This design was run with modified .lib files in place of the original ASAP7 PDK's. Gate delays, capacitances and power were changed (see the excerpt below), so these are not the results of the original ASAP7. The PDK's .lef, .gds and wire RC files are unchanged.

--- config.mk ---
export PLATFORM = asap7
export DESIGN_NAME = alu_seq
export DESIGN_NICKNAME = d
export VERILOG_FILES = /design/src/rtl/alu_pkg.sv /design/src/rtl/alu_iter_unit.sv /design/src/rtl/alu_seq.sv
export SDC_FILE = /design/constraint.sdc
export NUM_CORES = 1
export LEC_CHECK = 0
export CAP_MARGIN = 5
export CELL_PAD_IN_SITES_DETAIL_PLACEMENT = 1
export CELL_PAD_IN_SITES_GLOBAL_PLACEMENT = 1
export CORE_MARGIN = 1
export CORE_UTILIZATION = 46
export CORNER = TC
export CTS_CLUSTER_SIZE = 12
export DETAILED_ROUTE_END_ITERATION = 6
export DONT_BUFFER_PORTS = 1
export PLACE_DENSITY_LB_ADDON = 0.1
export SYNTH_ARGS = -nofsm -noshare
export SYNTH_HDL_FRONTEND = slang
export SYNTH_SLANG_ARGS = --single-unit
export TC_NLDM_LIB_FILES = /design/modified/asap7sc7p5t_AO_RVT_TT_nldm_211120.lib /design/modified/asap7sc7p5t_INVBUF_RVT_TT_nldm_220122.lib /design/modified/asap7sc7p5t_OA_RVT_TT_nldm_211120.lib /design/modified/asap7sc7p5t_SIMPLE_RVT_TT_nldm_211120.lib /design/modified/asap7sc7p5t_SEQ_RVT_TT_nldm_220123.lib
--- constraint.sdc ---
# times in ps, capacitances in fF
create_clock -name clk -period 1260 [get_ports clk]
set_input_delay 0 -clock clk [delete_from_list [all_inputs] [get_ports clk]]
set_output_delay 0 -clock clk [all_outputs]
set_load 0.5 [all_outputs]
--- src/rtl/alu_pkg.sv ---
// rtl/alu_pkg.sv - opcode constants, FSM state type and opcode decode helpers for alu_seq
package alu_pkg;

  localparam logic [3:0] OP_AND  = 4'b0000;
  localparam logic [3:0] OP_OR   = 4'b0001;
  localparam logic [3:0] OP_ADD  = 4'b0010;
  localparam logic [3:0] OP_SUB  = 4'b0110;
  localparam logic [3:0] OP_SLT  = 4'b0111;
  localparam logic [3:0] OP_NOR  = 4'b1100;
  localparam logic [3:0] OP_NAND = 4'b1101;
  localparam logic [3:0] OP_MULU = 4'b1000;
  localparam logic [3:0] OP_DIVU = 4'b1001;
  localparam logic [3:0] OP_REMU = 4'b1010;

  typedef enum logic [1:0] {
    IDLE = 2'd0,
    ITER = 2'd1,
    DONE = 2'd2
  } alu_state_t;

  // True for every opcode the ALU implements
  function automatic logic is_legal(input logic [3:0] op);
    case (op)
      OP_AND, OP_OR, OP_ADD, OP_SUB, OP_SLT, OP_NOR, OP_NAND,
      OP_MULU, OP_DIVU, OP_REMU: is_legal = 1'b1;
      default:                   is_legal = 1'b0;
    endcase
  endfunction

  // True for the opcodes served by the iterative unit
  function automatic logic is_iter(input logic [3:0] op);
    is_iter = (op == OP_MULU) || (op == OP_DIVU) || (op == OP_REMU);
  endfunction

endpackage

--- src/rtl/alu_iter_unit.sv ---
// rtl/alu_iter_unit.sv - one-bit-per-cycle shift-add multiplier and restoring divider
module alu_iter_unit
  import alu_pkg::*;
#(
  parameter int WIDTH = 32,
  parameter int CNT_W = $clog2(WIDTH) + 1
) (
  input  logic             clk,
  input  logic             rst_n,
  input  logic             start,
  input  logic [3:0]       op,
  input  logic [WIDTH-1:0] a,
  input  logic [WIDTH-1:0] b,
  output logic             done,
  output logic [WIDTH-1:0] lo,
  output logic             hi_nonzero
);

  // r_hi:r_lo is the 2*WIDTH accumulator. Multiply: r_lo starts as the
  // multiplier and is shifted out while the product fills in from the top.
  // Divide: r_hi is the partial remainder, r_lo shifts dividend out / quotient in.
  logic             r_busy;
  logic [CNT_W-1:0] r_cnt;
  logic [3:0]       r_op;
  logic [WIDTH-1:0] r_hi;
  logic [WIDTH-1:0] r_lo;
  logic [WIDTH-1:0] r_b;

  logic [WIDTH:0]   w_add;
  logic [WIDTH:0]   w_shift;
  logic [WIDTH:0]   w_diff;
  logic [WIDTH-1:0] w_hi_nxt;
  logic [WIDTH-1:0] w_lo_nxt;

  // Next accumulator value for one iteration of the selected algorithm
  always_comb begin
    w_add    = '0;
    w_shift  = '0;
    w_diff   = '0;
    w_hi_nxt = r_hi;
    w_lo_nxt = r_lo;
    if (r_op == OP_MULU) begin
      w_add    = {1'b0, r_hi} + (r_lo[0] ? {1'b0, r_b} : '0);
      w_hi_nxt = w_add[WIDTH:1];
      w_lo_nxt = {w_add[0], r_lo[WIDTH-1:1]};
    end else begin
      // remainder < divisor, so a set bit WIDTH of the difference means borrow
      w_shift = {r_hi, r_lo[WIDTH-1]};
      w_diff  = w_shift - {1'b0, r_b};
      if (!w_diff[WIDTH]) begin
        w_hi_nxt = w_diff[WIDTH-1:0];
        w_lo_nxt = {r_lo[WIDTH-2:0], 1'b1};
      end else begin
        w_hi_nxt = w_shift[WIDTH-1:0];
        w_lo_nxt = {r_lo[WIDTH-2:0], 1'b0};
      end
    end
  end

  // Outputs reflect the post-iteration value so the caller can register
  // the final answer on the same edge as the last iteration
  assign done       = r_busy && (r_cnt == CNT_W'(WIDTH - 1));
  assign lo         = (r_op == OP_REMU) ? w_hi_nxt : w_lo_nxt;
  assign hi_nonzero = |w_hi_nxt;

  // Load operands on start, then step once per cycle for WIDTH cycles
  always_ff @(posedge clk) begin
    if (!rst_n) begin
      r_busy <= 1'b0;
      r_cnt  <= '0;
      r_op   <= OP_MULU;
      r_hi   <= '0;
      r_lo   <= '0;
      r_b    <= '0;
    end else if (start) begin
      r_busy <= 1'b1;
      r_cnt  <= '0;
      r_op   <= op;
      r_hi   <= '0;
      r_lo   <= a;
      r_b    <= b;
    end else if (r_busy) begin
      r_hi   <= w_hi_nxt;
      r_lo   <= w_lo_nxt;
      r_cnt  <= r_cnt + 1'b1;
      if (done) begin
        r_busy <= 1'b0;
      end
    end
  end

endmodule

--- src/rtl/alu_seq.sv ---
// rtl/alu_seq.sv - multi-cycle ALU with valid/ready handshakes and held registered result
module alu_seq
  import alu_pkg::*;
#(
  parameter int WIDTH = 32,
  parameter int CNT_W = $clog2(WIDTH) + 1
) (
  input  logic             clk,
  input  logic             rst_n,
  input  logic             in_valid,
  output logic             in_ready,
  input  logic [WIDTH-1:0] src1,
  input  logic [WIDTH-1:0] src2,
  input  logic [3:0]       ALU_control,
  output logic             out_valid,
  input  logic             out_ready,
  output logic [WIDTH-1:0] result,
  output logic             zero,
  output logic             cout,
  output logic             overflow,
  output logic             illegal
);

  alu_state_t       r_state;
  logic [3:0]       r_op;
  logic [WIDTH-1:0] r_result;
  logic             r_zero;
  logic             r_cout;
  logic             r_ovf;
  logic             r_illegal;

  logic [WIDTH-1:0] w_b_add;
  logic [WIDTH:0]   w_sum;
  logic             w_carry_msb;
  logic             w_slt;
  logic [WIDTH-1:0] w_res;
  logic             w_cout;
  logic             w_ovf;
  logic             w_illegal;
  logic             w_go_iter;
  logic             w_start;
  logic             w_done;
  logic [WIDTH-1:0] w_iter_lo;
  logic             w_iter_hi_nz;

  // Single-cycle result and flags, plus divide-by-zero shortcuts
  always_comb begin
    w_b_add     = (ALU_control == OP_SUB) ? ~src2 : src2;
    w_sum       = {1'b0, src1} + {1'b0, w_b_add} + {{WIDTH{1'b0}}, (ALU_control == OP_SUB)};
    w_carry_msb = src1[WIDTH-1] ^ w_b_add[WIDTH-1] ^ w_sum[WIDTH-1];
    w_slt       = $signed(src1) < $signed(src2);
    w_illegal   = !is_legal(ALU_control);
    w_res       = '0;
    w_cout      = 1'b0;
    w_ovf       = 1'b0;
    case (ALU_control)
      OP_AND:  w_res = src1 & src2;
      OP_OR:   w_res = src1 | src2;
      OP_NOR:  w_res = ~(src1 | src2);
      OP_NAND: w_res = ~(src1 & src2);
      OP_ADD, OP_SUB: begin
        w_res  = w_sum[WIDTH-1:0];
        w_cout = w_sum[WIDTH];
        w_ovf  = w_carry_msb ^ w_sum[WIDTH];
      end
      OP_SLT:  w_res = {{(WIDTH-1){1'b0}}, w_slt};
      OP_DIVU: w_res = '1;
      OP_REMU: w_res = src1;
      default: w_res = '0;
    endcase
  end

  // A zero divisor is answered immediately instead of iterating
  assign w_go_iter = is_iter(ALU_control) && ((ALU_control == OP_MULU) || (src2 != '0));
  assign w_start   = (r_state == IDLE) && in_valid && w_go_iter;

  alu_iter_unit #(
    .WIDTH (WIDTH),
    .CNT_W (CNT_W)
  ) u_iter (
    .clk        (clk),
    .rst_n      (rst_n),
    .start      (w_start),
    .op         (ALU_control),
    .a          (src1),
    .b          (src2),
    .done       (w_done),
    .lo         (w_iter_lo),
    .hi_nonzero (w_iter_hi_nz)
  );

  // Control FSM: accept in IDLE, wait for the iterative unit, hold result in DONE
  always_ff @(posedge clk) begin
    if (!rst_n) begin
      r_state   <= IDLE;
      r_op      <= OP_AND;
      r_result  <= '0;
      r_zero    <= 1'b0;
      r_cout    <= 1'b0;
      r_ovf     <= 1'b0;
      r_illegal <= 1'b0;
    end else begin
      case (r_state)
        IDLE: begin
          if (in_valid) begin
            r_op <= ALU_control;
            if (w_go_iter) begin
              r_state <= ITER;
            end else begin
              r_result  <= w_res;
              r_zero    <= (w_res == '0);
              r_cout    <= w_cout;
              r_ovf     <= w_ovf;
              r_illegal <= w_illegal;
              r_state   <= DONE;
            end
          end
        end
        ITER: begin
          if (w_done) begin
            r_result  <= w_iter_lo;
            r_zero    <= (w_iter_lo == '0);
            r_cout    <= 1'b0;
            r_ovf     <= (r_op == OP_MULU) && w_iter_hi_nz;
            r_illegal <= 1'b0;
            r_state   <= DONE;
          end
        end
        DONE: begin
          if (out_ready) begin
            r_state <= IDLE;
          end
        end
        default: r_state <= IDLE;
      endcase
    end
  end

  assign in_ready  = (r_state == IDLE);
  assign out_valid = (r_state == DONE);
  assign result    = r_result;
  assign zero      = r_zero;
  assign cout      = r_cout;
  assign overflow  = r_ovf;
  assign illegal   = r_illegal;

endmodule

--- asap7_excerpts/config.mk ---
# Excerpt of asap7/config.mk
# A value set with ?= is a default, which the design's own settings replace.
export DONT_USE_CELLS          = *x1p*_ASAP7* *xp*_ASAP7*
export DONT_USE_CELLS          += SDF* ICG*
export PLACE_DENSITY ?= 0.60
export MIN_ROUTING_LAYER       ?= M2
export MIN_CLK_ROUTING_LAYER   ?= M4
export MAX_ROUTING_LAYER       ?= M7
--- asap7_excerpts/tech.lef ---
# Excerpt of asap7/lef/asap7_tech_1x_201209.lef
LAYER M2
  TYPE ROUTING ;
  DIRECTION HORIZONTAL ;
  WIDTH 0.018 ;
  PITCH 0.045 0.036 ;
END M2
LAYER M3
  TYPE ROUTING ;
  DIRECTION VERTICAL ;
  PITCH 0.036 ;
  WIDTH 0.018 ;
END M3
LAYER M4
  TYPE ROUTING ;
  DIRECTION HORIZONTAL ;
  PITCH 0.048 ;
  WIDTH 0.024 ;
END M4
LAYER M5
  TYPE ROUTING ;
  DIRECTION VERTICAL ;
  PITCH 0.048 ;
  WIDTH 0.024 ;
END M5
LAYER M6
  TYPE ROUTING ;
  DIRECTION HORIZONTAL ;
  PITCH 0.064 ;
  WIDTH 0.032 ;
END M6
LAYER M7
  TYPE ROUTING ;
  DIRECTION VERTICAL ;
  PITCH 0.064 ;
  WIDTH 0.032 ;
  TYPE ROUTING ;
  DIRECTION VERTICAL ;
END M7
# Excerpt of asap7/lef/asap7sc7p5t_28_R_1x_220121a.lef
SITE asap7sc7p5t
  CLASS CORE ;
  SIZE 0.054 BY 0.270 ;
END asap7sc7p5t
--- asap7_excerpts/setRC.tcl ---
# Excerpt of asap7/setRC.tcl
# kohm/um and fF/um, for estimates until the routed wires are extracted.
set_layer_rc -layer M2 -resistance 4.62311E-02 -capacitance 1.84542E-01
set_layer_rc -layer M3 -resistance 3.63251E-02 -capacitance 1.53955E-01
set_layer_rc -layer M4 -resistance 2.03083E-02 -capacitance 1.89434E-01
set_layer_rc -layer M5 -resistance 1.93005E-02 -capacitance 1.71593E-01
set_layer_rc -layer M6 -resistance 1.18619E-02 -capacitance 1.76146E-01
set_layer_rc -layer M7 -resistance 1.25311E-02 -capacitance 1.47030E-01
set_wire_rc -signal -resistance 3.23151E-02 -capacitance 1.73323E-01
set_wire_rc -clock -resistance 5.13971E-02 -capacitance 1.44549E-01
--- asap7_excerpts/modified/cells.lib ---
/* Modified .lib (not the original ASAP7 values) */
/* Excerpt of the modified library that the flow read. It holds, for a selection of cell families,
   the type with the most total area after synthesis of the first run. Some cells of the worst setup
   path after layout of the first run are included. Some of that path's arcs have their delay table,
   with only the index points near the path's slews and loads. Where several tables fit an arc's
   edges, the slowest sets its delay; tables that set no delay on this path are left out. Further
   tables are examples, with their first few index points only. Units and nominal conditions, the
   same in each file, are given once. Everything else is left out. */
/* /design/modified/asap7sc7p5t_AO_RVT_TT_nldm_211120.lib (modified) */
library (asap7sc7p5t_AO_RVT_TT_nldm_211120) {
  delay_model : table_lookup;
  capacitive_load_unit (1,ff);
  leakage_power_unit : "1pW";
  time_unit : "1ps";
  voltage_unit : "1V";
  nom_voltage : 0.7;
  lu_table_template (delay_template_7x7_x1) {
    variable_1 : input_net_transition;
    variable_2 : total_output_net_capacitance;
  }
  power_lut_template (power_template_7x7_x1) {
    variable_1 : input_transition_time;
    variable_2 : total_output_net_capacitance;
  }
  cell (AO21x1_ASAP7_75t_R) {
    area : 0.08748;
    leakage_power () {
      value : 127.4;
    }
    pin (Y) {
      direction : output;
      function : "(A1 * A2) + (B)";
      internal_power () {
        related_pin : "B";
        when : "(!A1 * !A2)";
        rise_power (power_template_7x7_x1) {
          index_1 ("5, 10, 20");
          index_2 ("0.72, 1.44");
          values ( \
            "0.0768147, 0.0798958", \
            "0.0736531, 0.0765601", \
            "0.0705554, 0.0730054" \
          );
        }
      }
    }
    pin (A1) {
      direction : input;
      capacitance : 0.67835;
    }
    pin (A2) {
      direction : input;
      capacitance : 0.695424;
    }
    pin (B) {
      direction : input;
      capacitance : 0.696299;
    }
  }
  cell (AOI22x1_ASAP7_75t_R) {
    area : 0.1458;
    pin (Y) {
      direction : output;
      function : "(!A1 * !B1) + (!A1 * !B2) + (!A2 * !B1) + (!A2 * !B2)";
      timing () {
        related_pin : "B1";
        timing_sense : negative_unate;
        timing_type : combinational;
        when : "(!A1 * !A2 * B2)";
        cell_fall (delay_template_7x7_x1) {
          index_1 ("20, 40");
          index_2 ("2.88, 5.76, 11.52");
          values ( \
            "31.964, 45.6229, 73.1402", \
            "39.1288, 53.8106, 81.2069" \
          );
        }
      }
    }
    pin (A1) {
      direction : input;
      capacitance : 1.30693;
    }
    pin (A2) {
      direction : input;
      capacitance : 1.47067;
    }
    pin (B1) {
      direction : input;
      capacitance : 1.1925;
    }
    pin (B2) {
      direction : input;
      capacitance : 1.36805;
    }
  }
}
/* /design/modified/asap7sc7p5t_INVBUF_RVT_TT_nldm_220122.lib (modified) */
library (asap7sc7p5t_INVBUF_RVT_TT_nldm_211120) {
  lu_table_template (delay_template_7x7_x1) {
    variable_1 : input_net_transition;
    variable_2 : total_output_net_capacitance;
  }
  cell (BUFx2_ASAP7_75t_R) {
    area : 0.0729;
    leakage_power () {
      value : 248.295;
    }
    pin (Y) {
      direction : output;
      function : "A";
      timing () {
        related_pin : "A";
        timing_sense : positive_unate;
        timing_type : combinational;
        cell_rise (delay_template_7x7_x1) {
          index_1 ("5, 10");
          index_2 ("1.44, 2.88, 5.76");
          values ( \
            "18.5102, 22.1343, 28.6648", \
            "20.4533, 24.0012, 30.6514" \
          );
        }
      }
    }
    pin (A) {
      direction : input;
      capacitance : 0.769362;
    }
  }
  cell (INVx1_ASAP7_75t_R) {
    area : 0.04374;
    leakage_power () {
      value : 56.7863;
    }
    pin (Y) {
      direction : output;
      function : "!A";
    }
    pin (A) {
      direction : input;
      capacitance : 0.781109;
    }
  }
  cell (INVx3_ASAP7_75t_R) {
    area : 0.0729;
    pin (Y) {
      direction : output;
      function : "!A";
      timing () {
        related_pin : "A";
        timing_sense : negative_unate;
        timing_type : combinational;
        cell_fall (delay_template_7x7_x1) {
          index_1 ("40, 80, 160, 320");
          index_2 ("5.76, 11.52");
          values ( \
            "25.9871, 36.6059", \
            "34.7502, 49.4326", \
            "46.0626, 66.608", \
            "60.2043, 88.6501" \
          );
        }
      }
    }
    pin (A) {
      direction : input;
      capacitance : 2.22624;
    }
  }
}
/* /design/modified/asap7sc7p5t_OA_RVT_TT_nldm_211120.lib (modified) */
library (asap7sc7p5t_OA_RVT_TT_nldm_211120) {
  lu_table_template (delay_template_7x7_x1) {
    variable_1 : input_net_transition;
    variable_2 : total_output_net_capacitance;
  }
  cell (OA211x2_ASAP7_75t_R) {
    area : 0.11664;
    leakage_power () {
      value : 193.304;
    }
    pin (Y) {
      direction : output;
      function : "(A1 * B * C) + (A2 * B * C)";
    }
    pin (A1) {
      direction : input;
      capacitance : 0.517378;
    }
    pin (A2) {
      direction : input;
      capacitance : 0.547922;
    }
    pin (B) {
      direction : input;
      capacitance : 0.417441;
    }
    pin (C) {
      direction : input;
      capacitance : 0.428721;
    }
  }
  cell (OA21x2_ASAP7_75t_R) {
    area : 0.10206;
    pin (Y) {
      direction : output;
      function : "(A1 * B) + (A2 * B)";
      timing () {
        related_pin : "A2";
        timing_sense : positive_unate;
        timing_type : combinational;
        cell_rise (delay_template_7x7_x1) {
          index_1 ("80, 160, 320");
          index_2 ("1.44, 2.88, 5.76");
          values ( \
            "52.1554, 57.4191, 66.3881", \
            "65.3276, 70.8842, 80.0263", \
            "82.2922, 88.4914, 98.5224" \
          );
        }
      }
    }
    pin (A1) {
      direction : input;
      capacitance : 0.587965;
    }
    pin (A2) {
      direction : input;
      capacitance : 0.619984;
    }
    pin (B) {
      direction : input;
      capacitance : 0.607013;
    }
  }
}
/* /design/modified/asap7sc7p5t_SIMPLE_RVT_TT_nldm_211120.lib (modified) */
library (asap7sc7p5t_SIMPLE_RVT_TT_nldm_211120) {
  lu_table_template (delay_template_7x7_x1) {
    variable_1 : input_net_transition;
    variable_2 : total_output_net_capacitance;
  }
  power_lut_template (power_template_7x7_x1) {
    variable_1 : input_transition_time;
    variable_2 : total_output_net_capacitance;
  }
  cell (AND2x2_ASAP7_75t_R) {
    area : 0.08748;
    leakage_power () {
      value : 190.228;
    }
    pin (Y) {
      direction : output;
      function : "(A * B)";
      timing () {
        related_pin : "A";
        timing_sense : positive_unate;
        timing_type : combinational;
        cell_rise (delay_template_7x7_x1) {
          index_1 ("5, 10");
          index_2 ("1.44, 2.88");
          values ( \
            "21.5838, 25.5638", \
            "22.9292, 26.8972" \
          );
        }
      }
    }
    pin (A) {
      direction : input;
      capacitance : 0.521992;
    }
    pin (B) {
      direction : input;
      capacitance : 0.568428;
    }
  }
  cell (MAJx2_ASAP7_75t_R) {
    area : 0.13122;
    leakage_power () {
      value : 304.794;
    }
    pin (Y) {
      direction : output;
      function : "(A * B) + (A * C) + (B * C)";
      timing () {
        related_pin : "A";
        timing_sense : positive_unate;
        timing_type : combinational;
        cell_rise (delay_template_7x7_x1) {
          index_1 ("5, 10");
          index_2 ("1.44, 2.88");
          values ( \
            "22.8968, 26.9598", \
            "24.4554, 28.5103" \
          );
        }
      }
    }
    pin (A) {
      direction : input;
      capacitance : 0.878498;
    }
    pin (B) {
      direction : input;
      capacitance : 1.65773;
    }
    pin (C) {
      direction : input;
      capacitance : 1.40974;
    }
  }
  cell (NAND2x1_ASAP7_75t_R) {
    area : 0.08748;
    leakage_power () {
      value : 108.57;
    }
    pin (Y) {
      direction : output;
      function : "(!A) + (!B)";
      timing () {
        related_pin : "A";
        timing_sense : negative_unate;
        timing_type : combinational;
        cell_rise (delay_template_7x7_x1) {
          index_1 ("5, 10, 20");
          index_2 ("0.72, 1.44");
          values ( \
            "11.6224, 14.9423", \
            "13.5436, 16.9725", \
            "17.6408, 21.005" \
          );
        }
      }
    }
    pin (A) {
      direction : input;
      capacitance : 1.42586;
    }
    pin (B) {
      direction : input;
      capacitance : 1.42608;
    }
  }
  cell (NOR2x1_ASAP7_75t_R) {
    area : 0.08748;
    leakage_power () {
      value : 102.578;
    }
    pin (Y) {
      direction : output;
      function : "(!A * !B)";
      timing () {
        related_pin : "A";
        timing_sense : negative_unate;
        timing_type : combinational;
        cell_rise (delay_template_7x7_x1) {
          index_1 ("5, 10");
          index_2 ("0.72, 1.44, 2.88");
          values ( \
            "15.2887, 19.9104, 29.0153", \
            "17.7655, 22.4238, 31.576" \
          );
        }
      }
    }
    pin (A) {
      direction : input;
      capacitance : 1.43194;
    }
    pin (B) {
      direction : input;
      capacitance : 1.45457;
    }
  }
  cell (OR3x1_ASAP7_75t_R) {
    area : 0.08748;
    leakage_power () {
      value : 185.719;
    }
    pin (Y) {
      direction : output;
      function : "(A) + (B) + (C)";
    }
    pin (A) {
      direction : input;
      capacitance : 0.774877;
    }
    pin (B) {
      direction : input;
      capacitance : 0.724511;
    }
    pin (C) {
      direction : input;
      capacitance : 0.724886;
    }
  }
  cell (OR5x1_ASAP7_75t_R) {
    area : 0.11664;
    pin (Y) {
      direction : output;
      function : "(A) + (B) + (C) + (D) + (E)";
      timing () {
        related_pin : "E";
        timing_sense : positive_unate;
        timing_type : combinational;
        cell_fall (delay_template_7x7_x1) {
          index_1 ("10, 20, 40");
          index_2 ("1.44, 2.88, 5.76");
          values ( \
            "80.6606, 92.1723, 110.913", \
            "83.6466, 95.1489, 113.887", \
            "88.7726, 100.259, 118.994" \
          );
        }
      }
    }
    pin (A) {
      direction : input;
      capacitance : 0.676826;
    }
    pin (B) {
      direction : input;
      capacitance : 0.615264;
    }
    pin (C) {
      direction : input;
      capacitance : 0.613088;
    }
    pin (D) {
      direction : input;
      capacitance : 0.613913;
    }
    pin (E) {
      direction : input;
      capacitance : 0.662787;
    }
  }
  cell (XNOR2x2_ASAP7_75t_R) {
    area : 0.16038;
    leakage_power () {
      value : 210.518;
    }
    pin (Y) {
      direction : output;
      function : "(A * B) + (!A * !B)";
      timing () {
        related_pin : "B";
        timing_sense : positive_unate;
        timing_type : combinational;
        when : "A";
        cell_rise (delay_template_7x7_x1) {
          index_1 ("20, 40, 80");
          index_2 ("23.04, 46.08");
          values ( \
            "93.1817, 152.105", \
            "100.84, 159.782", \
            "111.916, 170.765" \
          );
        }
      }
      internal_power () {
        related_pin : "B";
        when : "!A";
        rise_power (power_template_7x7_x1) {
          index_1 ("5, 10, 20");
          index_2 ("1.44, 2.88, 5.76");
          values ( \
            "0.528866, 0.537331, 0.545649", \
            "0.524591, 0.532705, 0.540718", \
            "0.518294, 0.526408, 0.534878" \
          );
        }
      }
    }
    pin (A) {
      direction : input;
      capacitance : 0.972655;
    }
    pin (B) {
      direction : input;
      capacitance : 0.940348;
    }
  }
}
/* /design/modified/asap7sc7p5t_SEQ_RVT_TT_nldm_220123.lib (modified) */
library (asap7sc7p5t_SEQ_RVT_TT_nldm_220123) {
  lu_table_template (delay_template_7x7) {
    variable_1 : input_net_transition;
    variable_2 : total_output_net_capacitance;
  }
  power_lut_template (passive_power_template_7x1) {
    variable_1 : input_transition_time;
  }
  cell (DFFHQNx1_ASAP7_75t_R) {
    area : 0.2916;
    leakage_power () {
      value : 257.305;
    }
    pin (QN) {
      direction : output;
      function : "IQN";
      timing () {
        related_pin : "CLK";
        timing_sense : non_unate;
        timing_type : rising_edge;
        cell_rise (delay_template_7x7) {
          index_1 ("10, 20");
          index_2 ("11.52, 23.04");
          values ( \
            "131.814, 192.981", \
            "136.182, 197.355" \
          );
        }
      }
    }
    pin (CLK) {
      direction : input;
      capacitance : 0.59342;
      internal_power () {
        when : "(!D * !QN)";
        fall_power (passive_power_template_7x1) {
          index_1 ("5, 10, 20");
          values ( \
            "0.631221, 0.627446, 0.620957" \
          );
        }
      }
    }
    pin (D) {
      direction : input;
      capacitance : 0.698528;
    }
    ff (IQN,IQNN) {
      clocked_on : "CLK";
      next_state : "!D";
    }
  }
}
# results with the modified .lib
After elaboration in Yosys (flattened, before gate mapping)
Memories as Yosys holds them, arrays and structs flattened.
Index checks and enable logic that the tools add are counted.
- register bits after elaboration: 149
- bits in latches: 0
- bits in writable memories: 0
- memory bits (read-only): 16
- input bits: 72
- output and inout port bits: 38
- word-level logic and storage cells: 109
- memories: 1
- memories (memory ; depth ; bits a word ; read ports ; clocked after Yosys merged registers in ; wr ports ; RTL line ; text):
    (no name shown) ; 16 ; 1 ; 1 ; 0 ; 0 ; alu_pkg.sv:23 ; case (op)
- add/sub/neg operators: 5
- multiply operators: 0
- divide/modulo/power cells: 0
- $lt $le $gt $ge: 1
- equal/unequal tests: 19
- shift operators: 0
- muxes and demuxes: 39
- bitwise gates (word level): 9
- reductions and logical operators: 22
- operators with widths (cell ; count):
    $mux 32 ; 11
    $pmux 32 s8 ; 1
    $not 32->32 ; 3
    $logic_not 32->1 ; 2
    $pmux 32 s2 ; 1
    $add 32x32->33 ; 1
    $add 32x33->33 ; 1
    $add 33x1->33 ; 1
    $sub 33x32->33 ; 1
    $and 32x32->32 ; 1
    $eq 4x4->1 const B ; 8
    $lt 32x32->1 ; 1
    $or 32x32->32 ; 1
    $reduce_bool 32->1 ; 1
    $reduce_or 32->1 ; 1
    $mux 1 ; 17
    $eq 4x3->1 const B ; 2
    $mux 2 ; 4
    $pmux 1 s2 ; 4
    $add 6x1->6 const B ; 1
    $eq 6x5->1 const B ; 1
    $pmux 2 s3 ; 1
    $logic_and 1x1->1 ; 5
    $eq 4x1->1 const B ; 1
    other kinds (16) ; 24

Depth between registers and ports, before layout
Gate-level depths: netlist of the first run.
- word-level depth: 10
- gate-level depth with buffers: 22
- mapped depth without buffers: 17

Hierarchy
From an unflattened synthesis of the first run, not the netlist that was laid out.
- cell total of the unflattened synthesis: 2858
- area, all modules: 321.664 µm²
- by module, submodules not included (module ; instances ; cells each ; area each (µm²) ; sequential area each (µm²)):
    alu_iter_unit ; 1 ; 1560 ; 179.771 ; 31.201
    alu_seq ; 1 ; 1298 ; 141.893 ; 12.247

Least setup slack after synthesis of the first run
Ideal clock, no wire load.
- kind: register to register
- start point: register u_iter.r_lo[0]
- end point: register r_ovf, in the netlist overflow
- setup time: 11.0 ps
- arrival time: 1223.4 ps
- required time: 1249.0 ps
- path slack: 25.6 ps
- stages on the path, launching flop included: 23
- path buffers: 7
- period minus slack after synthesis: 1234.4 ps
- path through: DFFHQNx1 > BUFx2 > BUFx2 > BUFx2 > BUFx2 > BUFx2 > BUFx2 > BUFx2 > OR2x2 > FAx1 > AO21x1 > AOI211x1 > OR3x1 > OA211x2 > OA211x2 > OA21x2 > XOR2x2 > AOI22x1 > OR4x1 > OR5x1 > OR4x1 > OA31x2 > OA211x2
- cells in the longest elaborated chain, start to end: 7
- RTL lines (element ; RTL line ; text):
    start: declaration ; alu_iter_unit.sv:26 ; logic [WIDTH-1:0] r_lo;
    start signal: assignment ; alu_iter_unit.sv:84 ; r_lo <= w_lo_nxt;
    $mux 32 ; alu_iter_unit.sv:43 ; w_add = {1'b0, r_hi} + (r_lo[0] ? {1'b0, r_b} : '0);
    $add 32x33->33 ; alu_iter_unit.sv:43 ;
    $mux 32 ; alu_iter_unit.sv:42 ; if (r_op == OP_MULU) begin
    $reduce_or 32->1 ; alu_iter_unit.sv:64 ; assign hi_nonzero = |w_hi_nxt;
    $logic_and 1x1->1 ; alu_seq.sv:124 ; r_ovf <= (r_op == OP_MULU) && w_iter_hi_nz;
    $mux 1 ; alu_seq.sv:120 ; if (w_done) begin
    $pmux 1 s2 ; alu_seq.sv:103 ; case (r_state)
    end signal: assignment ; alu_seq.sv:113 ; r_ovf <= w_ovf;
    end signal: assignment ; alu_seq.sv:124 ;
    end: declaration ; alu_seq.sv:29 ; logic r_ovf;
Every way passes these cells. The select of a mux whose other input is x is not followed.
A chain may end at the register's enable or synchronous reset.

Final worst setup path of the first run
- start point: register u_iter.r_hi[18]
- end point: register r_ovf, in the netlist overflow
- cells in the longest elaborated chain, start to end: 7
- elaborated cells on any way between the ends: 8
- those cells by class: add/sub: 2; mux: 4; reduce/logical: 2
- RTL lines (element ; RTL line ; text):
    start: declaration ; alu_iter_unit.sv:25 ; logic [WIDTH-1:0] r_hi;
    start signal: assignment ; alu_iter_unit.sv:83 ; r_hi <= w_hi_nxt;
    $sub 33x32->33 ; alu_iter_unit.sv:49 ; w_diff = w_shift - {1'b0, r_b};
    $mux 32 ; alu_iter_unit.sv:50 ; if (!w_diff[WIDTH]) begin
    $mux 32 (*) ; alu_iter_unit.sv:42 ;
    $reduce_or 32->1 (*) ; alu_iter_unit.sv:64 ;
    $logic_and 1x1->1 (*) ; alu_seq.sv:124 ;
    $mux 1 (*) ; alu_seq.sv:120 ;
    $pmux 1 s2 (*) ; alu_seq.sv:103 ;
Every way passes the cells marked *; elsewhere a longest branch is shown, timed or not. The select of a mux whose other input is x is not followed.

Cells and area after synthesis of the first run, for the excerpt's cell types
- cells by type (library cell ; count ; total area (µm²)):
    DFFHQNx1 ; 149 ; 43.448
    XNOR2x2 ; 222 ; 35.604
    AO21x1 ; 310 ; 27.119
    OA211x2 ; 213 ; 24.844
    AND2x2 ; 229 ; 20.033
    BUFx2 ; 212 ; 15.455
    NAND2x1 ; 134 ; 11.722
    OA21x2 ; 108 ; 11.022
    INVx1 ; 218 ; 9.535
    OR3x1 ; 102 ; 8.923
    NOR2x1 ; 91 ; 7.961
    MAJx2 ; 57 ; 7.480
    AOI22x1 ; 24 ; 3.499
    OR5x1 ; 28 ; 3.266
    INVx3 ; 3 ; 0.219
    types not in the excerpt (40) ; 734 ; 90.032
    total ; 2834 ; 320.162

Cell delays on the worst setup path of the routed design of the first run
Loads are pin plus wire capacitance. Wire resistance can move a delay away from a plain table lookup.
- kind: register to register
- clock arrival at the launching flip-flop: 102.2 ps
- arc by arc (library cell ; arc ; edges ; wire delay to the input (ps) ; input slew (ps) ; load capacitance (fF) ; arc delay (ps) ; arrival at the output (ps)):
    DFFHQNx1 ; CLK -> QN ; rise -> rise ; 0.0 ; 17.6 ; 12.08 ; 137.4 ; 239.6
    INVx3 ; A -> Y ; rise -> fall ; 1.6 ; 158.7 ; 6.12 ; 47.0 ; 288.2
    AO22x1 ; B2 -> Y ; fall -> fall ; 0.2 ; 58.4 ; 1.47 ; 70.0 ; 358.4
    AO32x2 ; B1 -> Y ; fall -> fall ; 0.1 ; 31.5 ; 4.89 ; 86.5 ; 444.9
    AO211x2 ; A2 -> Y ; fall -> fall ; 1.1 ; 46.4 ; 2.09 ; 55.7 ; 501.7
    AOI221x1 ; B1 -> Y ; fall -> rise ; 0.2 ; 23.9 ; 2.85 ; 50.6 ; 552.5
    OA21x2 ; B -> Y ; rise -> rise ; 0.7 ; 85.1 ; 9.36 ; 74.1 ; 627.3
    XNOR2x2 ; B -> Y ; rise -> rise ; 1.1 ; 67.7 ; 26.34 ; 113.8 ; 742.2
    OA21x2 ; A2 -> Y ; rise -> rise ; 6.0 ; 166.5 ; 1.61 ; 66.6 ; 814.8
    AOI22x1 ; B1 -> Y ; rise -> fall ; 0.2 ; 23.7 ; 5.23 ; 44.1 ; 859.1
    OR4x1 ; D -> Y ; fall -> fall ; 1.5 ; 111.4 ; 0.84 ; 81.0 ; 941.7
    OR5x1 ; E -> Y ; fall -> fall ; 0.1 ; 25.3 ; 1.49 ; 85.3 ; 1027.1
    OR4x1 ; B -> Y ; fall -> fall ; 0.3 ; 35.0 ; 2.39 ; 77.8 ; 1105.1
    OA31x2 ; A1 -> Y ; fall -> fall ; 0.7 ; 41.8 ; 0.94 ; 41.6 ; 1147.5
    OA211x2 ; A1 -> Y ; fall -> fall ; 0.1 ; 15.9 ; 0.80 ; 45.2 ; 1192.8
- arrival time: 1192.8 ps
- required time: 1349.4 ps
- path slack: 156.5 ps

# results with the modified .lib
==> results of run 1 <==
==> worst max path at each step <==
stage	endpoint	slack, ps	cells past startpoint
2_1_floorplan	overflow$_SDFFE_PN0P_	26	22
3_3_place_gp	zero$_SDFFE_PN0P_	180	14
3_5_place_dp	zero$_SDFFE_PN0P_	170	14
4_1_cts	overflow$_SDFFE_PN0P_	164	14
5_1_grt	zero$_SDFFE_PN0P_	131	14
6_report	overflow$_SDFFE_PN0P_	157	14
==> final cells by class <==
type                            count  area (um2)  area share
Multi-Input combinational cell   2217       248.1      0.7193
Sequential cell                   149       43.51      0.1261
Timing Repair Buffer              363       27.18     0.07878
Inverter                          229       10.26     0.02975
Tap cell                          243       7.086     0.02054
Clock buffer                       19       5.584     0.01619
Clock inverter                     13       3.222    0.009341
==> state kept, by name, indices dropped and copies added (netlist names), 2 cells and up <==
name	cells
result	32
u_iter.r_lo	32
u_iter.r_b	32
r_state	2
u_iter.r_hi	32
u_iter.r_cnt	6
r_op	4
u_iter.r_op	4
==> cell usage after synthesis, types with 9 or more instances <==
library cell	instances
OR3x1	102
AND2x2	229
OAI21x1	36
NAND3x1	13
OA211x2	213
BUFx6f	9
AOI22x1	24
AND4x1	47
OR4x1	42
OA222x2	13
MAJx2	57
NOR2x1	91
AND3x1	93
OR2x2	98
AO32x1	24
XOR2x2	21
AO21x1	310
OA31x2	17
BUFx3	17
XNOR2x2	222
INVx1	218
AO22x1	101
DFFHQNx1	149
AO221x1	37
BUFx2	212
OA21x2	108
OR5x1	28
AOI21x1	53
AOI211x1	18
OA22x2	13
NAND2x1	134
==> routing by layer <==
layer	vias to the layer above	share of wire	global-route usage
M7	-	0	0
M6	2	0	0
M5	2	0.031	0.03621
M4	208	0.097	0.03062
M3	1905	0.50	0.3444
M2	16820	0.37	0.3740
M1	10510	-	-
==> cell families after synthesis <==
| group | synth area share |
|---|---|
| XOR/XNOR | 0.1234 |
| adder cells (fa/ha/maj) | 0.02527 |
| buffers and inverters | 0.08930 |
| AO/OA/AOI/OAI | 0.3699 |
| flip-flops | 0.1357 |
| AND/OR/NAND/NOR | 0.2564 |
==> stage by stage <==
stage	power, mW	hold WS [ps]	std cells	setup slack (ps)
floorplan	0.5014	29.11	2834	25.56
global placement	0.5336	14.50	2876	180.3
detailed placement	0.5353	16.96	2876	170.0
CTS	0.7309	0.03147	3233	164.3
global route	0.7522	1.192	3233	131.2
finish	0.7366	4.232	3233	156.5
==> power by group <==
group	total, mW	leakage (nW)	internal (mW)	switching (mW)
clock network	0.179	18.3	0.0811	0.0980
logic	0.373	354	0.159	0.213
registers	0.185	37.3	0.171	0.0141
==> repair_timing <==
item | 4_1_cts | 5_1_grt
setup endpoints to repair | 0 | 0
hold endpoints to repair | 109 | 0
hold buffers | 325 | 0
==> layout by cell type (no fill, tap or decap), drive strengths merged, types with 93 or more instances in the layout <==
| cell type | count |
|---|---|
| AND3 | 94 |
| OR3 | 102 |
| NAND2 | 134 |
| DFFHQN | 149 |
| XNOR2 | 225 |
| AO22 | 103 |
| INV | 234 |
| BUF | 382 |
| OA211 | 213 |
| OA21 | 108 |
| NOR2 | 93 |
| AO21 | 313 |
| AND2 | 230 |
| OR2 | 98 |
==> worst min-delay path, delay by kind of cell <==
kind,cells,cell delay (ps)
buf+inv,4,83
compound gates,1,42
==> qor.txt, run 1 <==
Top cells by area, synth - DFFHQNx1, XNOR2x2, AO21x1
# fillers - 4944
Slowest cell on crit path - DFFHQNx1
Syn Area/Cell - 0.1130 um2
Max incr delay on CP - 137 ps
Worst setup SP type - register
M4 wire len - 1089 um
Vias per inst - 9.108
Post-DP HPWL - 8070 um
Worst Setup End Kind - register
First-pass GRT wire length - 16100 um
Final setup TNS - 0 ps
Unrepaired setup endpoints after global routing - false
Routed vias - 29450
Die area - 805.5 um2
# nets final - 3052
Yosys warnings - 1
CP Max Fanout - 24
Layout area overhead - 7.746%
Setup crit start - u_iter.r_hi[18]$_SDFFE_PP0P_
DRT antenna net count - 0
Die span in x - 28.38 um
Crit path DAT - 1193 ps
Synth area leader - DFFHQNx1
Status - finished clean
Min cycle time layout - 1103 ps
CTS tree - built
Reg-to-reg startpoint - u_iter.r_hi[18]$_SDFFE_PP0P_
Post-synth ARST share - 0
Share of cells above drive strength 1 - 0.4826
DRC marker count from the first detailed-route iteration - 793
Post-Syn Nets - 2909
Later-pin clock latency in the skew report - 106 ps
Hold Startpoint - src2[31]
Worst-margin pin slew - 287.6 ps
Top cell type's share of synthesized area - 0.1357
Clk root buf - BUFx8
Fin crit share - 0.8758
FF-to-FF path depth - 14
Largest net degree at the start of global routing - 126
Req. time, crit path - 1349 ps
Part of the Yosys area used for sequential elements - 0.1357
Top Ports - 110
R2R Path End - overflow$_SDFFE_PN0P_
GP Congestion - 0.6335
DIE HEIGHT - 28.38 um
Detailed Route WL - 11230 um
Finished Cell Area - 345.0 um2
Count of cell types in the netlist - 55
Core area - 690.2 um2
# Post-CTS Setup Buffers - 0
Vias in the first global route - 25900
Hold WC Path Type - input port to register
Worst vdd ir - 1.807 mV
Mapped cell area - 320.2 um2
Leak pwr - 409.2 nW
Main synth FF type - DFFHQNx1
Hold Crit Depth - 5
Htree depth - 4
Total congestion overflow - 0
Final core occ - 0.4998
Placed Area - 312.4 um2
Final Slew Violations - 0
Flop2flop setup slack - 157 ps
Pwr/cell area - 2135 mW/mm2
Max Cap Violations - 0
WHS Endpoint - u_iter.r_b[31]$_SDFFE_PN0P_
Total track usage - 0.1626
F_max - 906.2 MHz
M3 wire len - 5642 um
Row Count - 97
CP bufs+invs - 1
Drt drc - 0
Relative slew slack - 0.1014
Final Hold Vio Count - 0
CTS clock-pin slew for the worst setup and hold paths - 18 ps
DRT M2 WL - 4147 um
Crit-path cells - INVx3 > AO22x1 > AO32x2 > AO211x2 > AOI221x1 > OA21x2 > XNOR2x2 > OA21x2 > AOI22x1 > OR4x1 > OR5x1 > OR4x1 > OA31x2 > OA211x2
Total CTS buffers - 17
Crit Path Class - register to register
Crit path max-delay family - compound AO/OA/AOI/OAI gates
# diodes - 0
TritonRoute pass-1 iters - 7
#FFs+latches synth - 149
Initial Utilization - 0.4639
Worst Clk Skew - 10.38 ps
WL/cell - 3.475 um
Final setup viols - 0
I/O Buffers - 0
Clock sink count - 149
Max clock buf depth - 2
Syn Inst Count - 2834
(Power assumes the default switching activity.)
==> run 2: changes to the inputs <==
- RECOVER_POWER: default -> 50
# results with the modified .lib
==> run 2 against run 1 <==
Net effect:
- largest cell class unchanged
- via count hardly changed
- first-iteration DRC count stayed put
- design area barely moved
- core utilization barely moved
- the flow now finishes with violations (slew limit)
- clock-buffer cell count did not move
- non-clock buffer count unchanged
- combinational power about the same
- hold slack unchanged
- critical path depth is the same
- clock skew unchanged
- die area unchanged
- power is essentially flat
- critical path type unchanged
==> qor.txt, run 2 (synthesis results as in run 1) <==
Vias per inst - 9.105 (was 9.108)
GR Util M3 - 0.3444 (unchanged)
Die area - 805.5 um2 (unchanged)
Later-pin clock latency in the skew report - 106 ps (about the same)
Req. time, crit path - 1349 ps (about the same)
M2 layer usage reported by global route - 0.3740 (unchanged)
CTS clock-pin slew for the worst setup and hold paths - 18 ps (about the same)
Layout area overhead - 7.733% (was 7.746%)
Most common cell after layout, fill and taps aside - BUFx2 (unchanged)
Core area - 690.2 um2 (unchanged)
CTS Hold Bufs - 325 (unchanged)
Final Slew Violations - 91 (was 0)
PnR worst setup slack - 156.5 ps (about the same)
Die span in x - 28.38 um (unchanged)
GR Layer Usage M4 - 0.03062 (unchanged)
Detailed Route WL - 11230 um (unchanged)
Max Cap Violations - 0 (unchanged)
F_max - 906.2 MHz (about the same)
Relative slew slack - -0.1882 (was 0.1014)
Non-Filler Instances - 3233 (unchanged)
Total congestion overflow - 0 (unchanged)
GP Congestion - 0.6335 (unchanged)
DIE HEIGHT - 28.38 um (unchanged)
Final setup viols - 0 (unchanged)
Share of cells above drive strength 1 - 0.4826 (unchanged)
Inst Count DP - 2876 (unchanged)
Worst vdd ir - 1.807 mV (about the same)
Vias in the first global route - 25900 (unchanged)
DRC marker count from the first detailed-route iteration - 793 (unchanged)
CTS tree - built (unchanged)
Leak pwr - 408.9 nW (was 409.2 nW)
Crit Path Class - register to register (unchanged)
Htree depth - 4 (unchanged)
Fin crit share - 0.8758 (about the same)
TritonRoute pass-1 iters - 6 (was 7)
Worst Clk Skew - 10.38 ps (unchanged)
Total CTS buffers - 17 (unchanged)
Crit path DAT - 1193 ps (about the same)
Worst-margin pin slew - 380.2 ps (was 287.6 ps)
Status - finished with violations (was finished clean)
Top Ports - 110 (unchanged)
# fillers - 4945 (was 4944)
Routed vias - 29440 (was 29450)
Clock sink count - 149 (unchanged)
Post-DP HPWL - 8070 um (unchanged)
Largest net degree at the start of global routing - 126 (unchanged)
Failing checks - slew limit
DRT antenna net count - 0 (unchanged)
Row Count - 97 (unchanged)
Initial Utilization - 0.4639 (unchanged)
# Post-CTS Setup Buffers - 0 (unchanged)
GRT busiest layer - M2 (unchanged)
# diodes - 0 (unchanged)
Pwr/cell area - 2136 mW/mm2 (was 2135 mW/mm2)
First-pass GRT wire length - 16100 um (unchanged)
CP Max Fanout - 24 (unchanged)
Max clock buf depth - 2 (unchanged)
Commonest non-fill, non-tap cells in the layout - BUFx2, AO21x1, AND2x2, XNOR2x2, INVx1 (unchanged)
# nets final - 3052 (unchanged)
Final setup TNS - 0 ps (unchanged)
Final Hold Vio Count - 0 (unchanged)
Unrepaired setup endpoints after global routing - false (unchanged)
Worst Setup End Kind - register (unchanged)
Min cycle time layout - 1104 ps (was 1103 ps)
Worst setup SP type - register (unchanged)
WL/cell - 3.475 um (unchanged)
Hold WC Path Type - input port to register (unchanged)
Drt drc - 0 (unchanged)
I/O Buffers - 0 (unchanged)
Total track usage - 0.1626 (unchanged)
Clk root buf - BUFx8 (unchanged)
Dpl ws - 170.0 ps (unchanged)
## run 2: layout make-up
type                            instances  area, um2  area share
Timing Repair Buffer                  363      27.13     0.07867
Sequential cell                       149      43.51      0.1261
Clock inverter                         13      3.222    0.009342
Clock buffer                           19      5.584     0.01619
Inverter                              229      10.26     0.02976
Multi-Input combinational cell       2217      248.1      0.7194
Tap cell                              243      7.086     0.02054
## run 2: final timing paths
check                               start                           to  slack, ps  depth (start not counted)
min reg2reg   u_iter.r_op[3]$_SDFFE_PN1P_  u_iter.r_op[3]$_SDFFE_PN1P_         72                          1
min                              src2[31]  u_iter.r_b[31]$_SDFFE_PN0P_          4                          5
max          u_iter.r_hi[18]$_SDFFE_PP0P_        overflow$_SDFFE_PN0P_        156                         14
max reg2reg  u_iter.r_hi[18]$_SDFFE_PP0P_        overflow$_SDFFE_PN0P_        156                         14
## run 2: report_power, final
group	leakage, nW	switching, mW	internal [mW]
Clock	18.3	0.0980	0.0811
Combinational	353	0.213	0.159
Sequential	37.3	0.0141	0.171
## run 2: routing by layer
layer  wire (um)  share of wire
M2          4149           0.37
M3          5649           0.50
M4          1088          0.097
M5           346          0.031
M6             0              0
M7             0              0
## run 2: critical path, stage by stage, from the launching register on
cell and delay [ps]:
DFFHQNx1 137, INVx3 47, AO22x1 70, AO32x2 87
AO211x2 56, AOI221x1 51, OA21x2 74, XNOR2x2 114
OA21x2 67, AOI22x1 44, OR4x1 81, OR5x1 85
OR4x1 78, OA31x2 42, OA211x2 45
## run 2: metrics by stage
stage	cell area (um2)	hold slack, ps	power (mW)	util
2_1_floorplan	320.2	29.11	0.5014	-
3_3_place_gp	312.4	14.50	0.5336	0.4526
3_5_place_dp	312.4	16.96	0.5353	0.4526
4_1_cts	345.0	0.03147	0.7309	0.4998
5_1_grt	344.9	1.192	0.7523	0.4998
6_report	344.9	4.232	0.7367	0.4998
==> run 3: changes to the inputs <==
- ABC_AREA: default -> 1
- CELL_PAD_IN_SITES_DETAIL_PLACEMENT: 1 -> 2
- CELL_PAD_IN_SITES_GLOBAL_PLACEMENT: 1 -> 2
- CORE_UTILIZATION: 46 -> 37
# results with the modified .lib
==> run 3 against run 2 <==
Net effect:
- the run now ends clean
- via count down 6.7%
- largest cell class unchanged
- wire length down 0.91%
- global-route usage down 2.4 points
- combinational power up 14%
- sequential cell count unchanged
- first-iteration DRC count down 55%
- clock power down 3%
- design area down 2.0%
- critical path depth down 2
- sequential share of layout area up 0.25 points
- synthesized cell count up 6.8%
==> qor.txt, run 3 <==
CP Max Fanout - 50 (was 24)
Final hold slack - 6.195 ps (was 4.232 ps)
Layout area overhead - 10.07% (was 7.733%)
Max Cap Violations - 0 (unchanged)
Core area - 823.7 um2 (was 690.2 um2)
F_max - 1032 MHz (was 906.2 MHz)
CTS tree - built (unchanged)
TritonRoute pass-1 iters - 4 (was 6)
Area of the multi-input gates - 232.2 um2 (was 248.1 um2)
Clock sink count - 149 (unchanged)
Crit path max-delay family - buffers and inverters (was compound AO/OA/AOI/OAI gates)
CTS Hold Bufs - 305 (was 325)
Top Layer Used - M7
Yosys warnings - 1 (unchanged)
Worst Clk Skew - 9.199 ps (was 10.38 ps)
Most common cell after layout, fill and taps aside - INVx1 (was BUFx2)
Worst-margin pin slew - 314.8 ps (was 380.2 ps)
Req. time, crit path - 1346 ps (was 1349 ps)
Drt drc - 0 (unchanged)
Crit-path cells - INVx1 > AO21x1 > OR3x1 > AO21x1 > OR3x1 > BUFx2 > INVx1 > BUFx2 > OR3x1 > OA211x2 > BUFx2 > BUFx2 (was INVx3 > AO22x1 > AO32x2 > AO211x2 > AOI221x1 > OA21x2 > XNOR2x2 > OA21x2 > AOI22x1 > OR4x1 > OR5x1 > OR4x1 > OA31x2 > OA211x2)
Top cells by area, synth - DFFHQNx1, NAND2x1, AND2x2 (was DFFHQNx1, XNOR2x2, AO21x1)
Slowest cell on crit path - INVx1 (was DFFHQNx1)
Part of the Yosys area used for sequential elements - 0.1414 (was 0.1357)
Largest net degree at the start of global routing - 63 (was 126)
DRT antenna net count - 0 (unchanged)
Hold WC Path Type - input port to register (unchanged)
Post-synthesis adder-cell area fraction - 0.02036 (was 0.02527)
GP Congestion - 0.6300 (was 0.6335)
Total power - 779.0 uW (was 736.7 uW)
Commonest cells in the netlist - INVx1, NAND2x1, AND2x2 (was AO21x1, AND2x2, XNOR2x2)
Top Ports - 110 (unchanged)
Most frequent CP cell - BUFx2
#FFs+latches synth - 149 (unchanged)
Share of cells above drive strength 1 - 0.3670 (was 0.4826)
WL/cell - 3.148 um (was 3.475 um)
Syn Area/Cell - 0.1015 um2 (was 0.1130 um2)
Unrepaired setup endpoints after global routing - false (unchanged)
XOR/XNOR share of the synthesized area - 0.07414 (was 0.1234)
Syn Inst Count - 3027 (was 2834)
Vias per inst - 7.770 (was 9.105)
Total track usage - 0.1382 (was 0.1626)
Post-synth ARST share - 0 (unchanged)
Total CTS buffers - 17 (unchanged)
First-pass GRT wire length - 16100 um (about the same)
Leak pwr - 404.8 nW (was 408.9 nW)
M3 wire len - 5708 um (was 5649 um)
Min cycle time layout - 968.9 ps (was 1104 ps)
Die span in x - 30.81 um (was 28.38 um)
Row Count - 106 (was 97)
Most numerous cell in the Yosys netlist - INVx1 (was AO21x1)
Crit Path Class - register to register (unchanged)
Routed vias - 27470 (was 29440)
Relative slew slack - 0.01638 (was -0.1882)
M4 wire len - 702 um (was 1088 um)
I/O Buffers - 0 (unchanged)
Mapped cell area - 307.2 um2 (was 320.2 um2)
DRT M2 WL - 4466 um (was 4149 um)
Final Hold Vio Count - 0 (unchanged)
CTS clock-pin slew for the worst setup and hold paths - 18 ps (about the same)
Status - finished clean (was finished with violations)
Max clock buf depth - 2 (unchanged)
Total congestion overflow - 0 (unchanged)
Post-DP HPWL - 8823 um (was 8070 um)
Main synth FF type - DFFHQNx1 (unchanged)
Worst Setup End Kind - register (unchanged)
Synth area leader - DFFHQNx1 (unchanged)
Clk root buf - BUFx8 (unchanged)
Final Slew Violations - 0 (was 91)
Max incr delay on CP - 169 ps (was 137 ps)
Final setup viols - 0 (unchanged)
Pwr/cell area - 2304 mW/mm2 (was 2136 mW/mm2)
Simple-gate share of the synthesized area - 0.3757 (was 0.2564)
Initial Utilization - 0.3729 (was 0.4639)
CP bufs+invs - 6 (was 1)
# Post-CTS Setup Buffers - 0 (unchanged)
Worst vdd ir - 1.609 mV (was 1.807 mV)
Detailed Route WL - 11130 um (was 11230 um)
Vias in the first global route - 25900 (about the same)
Worst setup SP type - register (unchanged)
Fin crit share - 0.7690 (was 0.8758)
Sequential Area - 43.48 um2 (was 43.51 um2)
Compound-Gate Fraction of Synth Area - 0.2858 (was 0.3699)
Crit path DAT - 1055 ps (was 1193 ps)
Post-Syn Nets - 3102 (was 2909)
DRC marker count from the first detailed-route iteration - 356 (was 793)
Die area - 949.4 um2 (was 805.5 um2)
Largest family of logic cells by synthesized area - simple AND/OR/NAND/NOR gates (was compound AO/OA/AOI/OAI gates)
Final setup TNS - 0 ps (unchanged)
Count of cell types in the netlist - 43 (was 55)
Top cell type's share of synthesized area - 0.1414 (was 0.1357)
# diodes - 0 (unchanged)
# fillers - 5720 (was 4945)
Htree depth - 4 (unchanged)
# nets final - 3332 (was 3052)
Commonest non-fill, non-tap cells in the layout - INVx1, NAND2x1, AND2x2, BUFx2, OAI21x1 (was BUFx2, AO21x1, AND2x2, XNOR2x2, INVx1)
DIE HEIGHT - 30.81 um (was 28.38 um)
Later-pin clock latency in the skew report - 104 ps (was 106 ps)
## run 3: changes by cell type in the layout (fill, tap and decap cells not counted), moves of 134 or more
cell,before,now
NAND2x1,134,412
INVx1,215,488
OAI21x1,36,275
XNOR2x2,222,49
AND2x2,229,399
AO21x1,310,158
OA211x2,213,79
## run 3: power breakdown
part	switching [mW]	internal, mW	leakage [nW]	total (mW)
Combinational	0.270	0.154	350	0.424
Clock	0.0934	0.0796	17.9	0.173
Sequential	0.0114	0.171	37.1	0.182
Total	0.374	0.404	405	0.779
## run 3: tightest hold or removal path, stage by stage
cell and delay, ps:
BUFx2 17, INVx1 27, NAND2x1 25, OA211x2 55
## run 3: worst paths after layout
check                          startpoint                            to  slack [ps]  cells after the start
max reg2reg       r_state[0]$_SDFFE_PN0P_  u_iter.r_lo[26]$_SDFFE_PN0P_         291                     12
max               r_state[0]$_SDFFE_PN0P_  u_iter.r_lo[26]$_SDFFE_PN0P_         291                     12
min reg2reg  u_iter.r_cnt[0]$_SDFFE_PP0P_  u_iter.r_cnt[0]$_SDFFE_PP0P_          89                      2
min                              src1[31]  u_iter.r_lo[31]$_SDFFE_PN0P_           6                      4
## run 3: per-stage QoR
stage | util | worst slack (ps) | area (um2) | std cells
after global placement | 0.3742 | 401.2 | 308.3 | 3199
after detailed placement | 0.3742 | 385.6 | 308.3 | 3199
final | 0.4104 | 291.1 | 338.1 | 3536
after floorplan | - | 503.4 | 307.2 | 3027
after global routing | 0.4104 | 262.9 | 338.1 | 3536
after CTS | 0.4105 | 373.7 | 338.2 | 3536
## run 3: final cells by class
type | count | share of cell area
multi-input combinational | 2252 | 0.6869
sequential | 149 | 0.1286
timing repair buffer | 328 | 0.07202
inverter | 509 | 0.06706
tap | 266 | 0.02294
clock buffer | 18 | 0.01630
clock inverter | 14 | 0.006167
## run 3: cell families after synthesis
logic type               count (synthesis)
adder cells (fa/ha/maj)                 46
buffers and inverters                  626
AO/OA/AOI/OAI                          790
XOR/XNOR                               141
flip-flops                             149
AND/OR/NAND/NOR                       1275
## run 3: per-layer routing
metal  up-vias  global-route usage
M1       10280                   -
M2       15810              0.3157
M3        1200              0.3038
M4         166             0.02002
M5           6             0.02267
M6           6           0.0002608
M7           -            0.001456
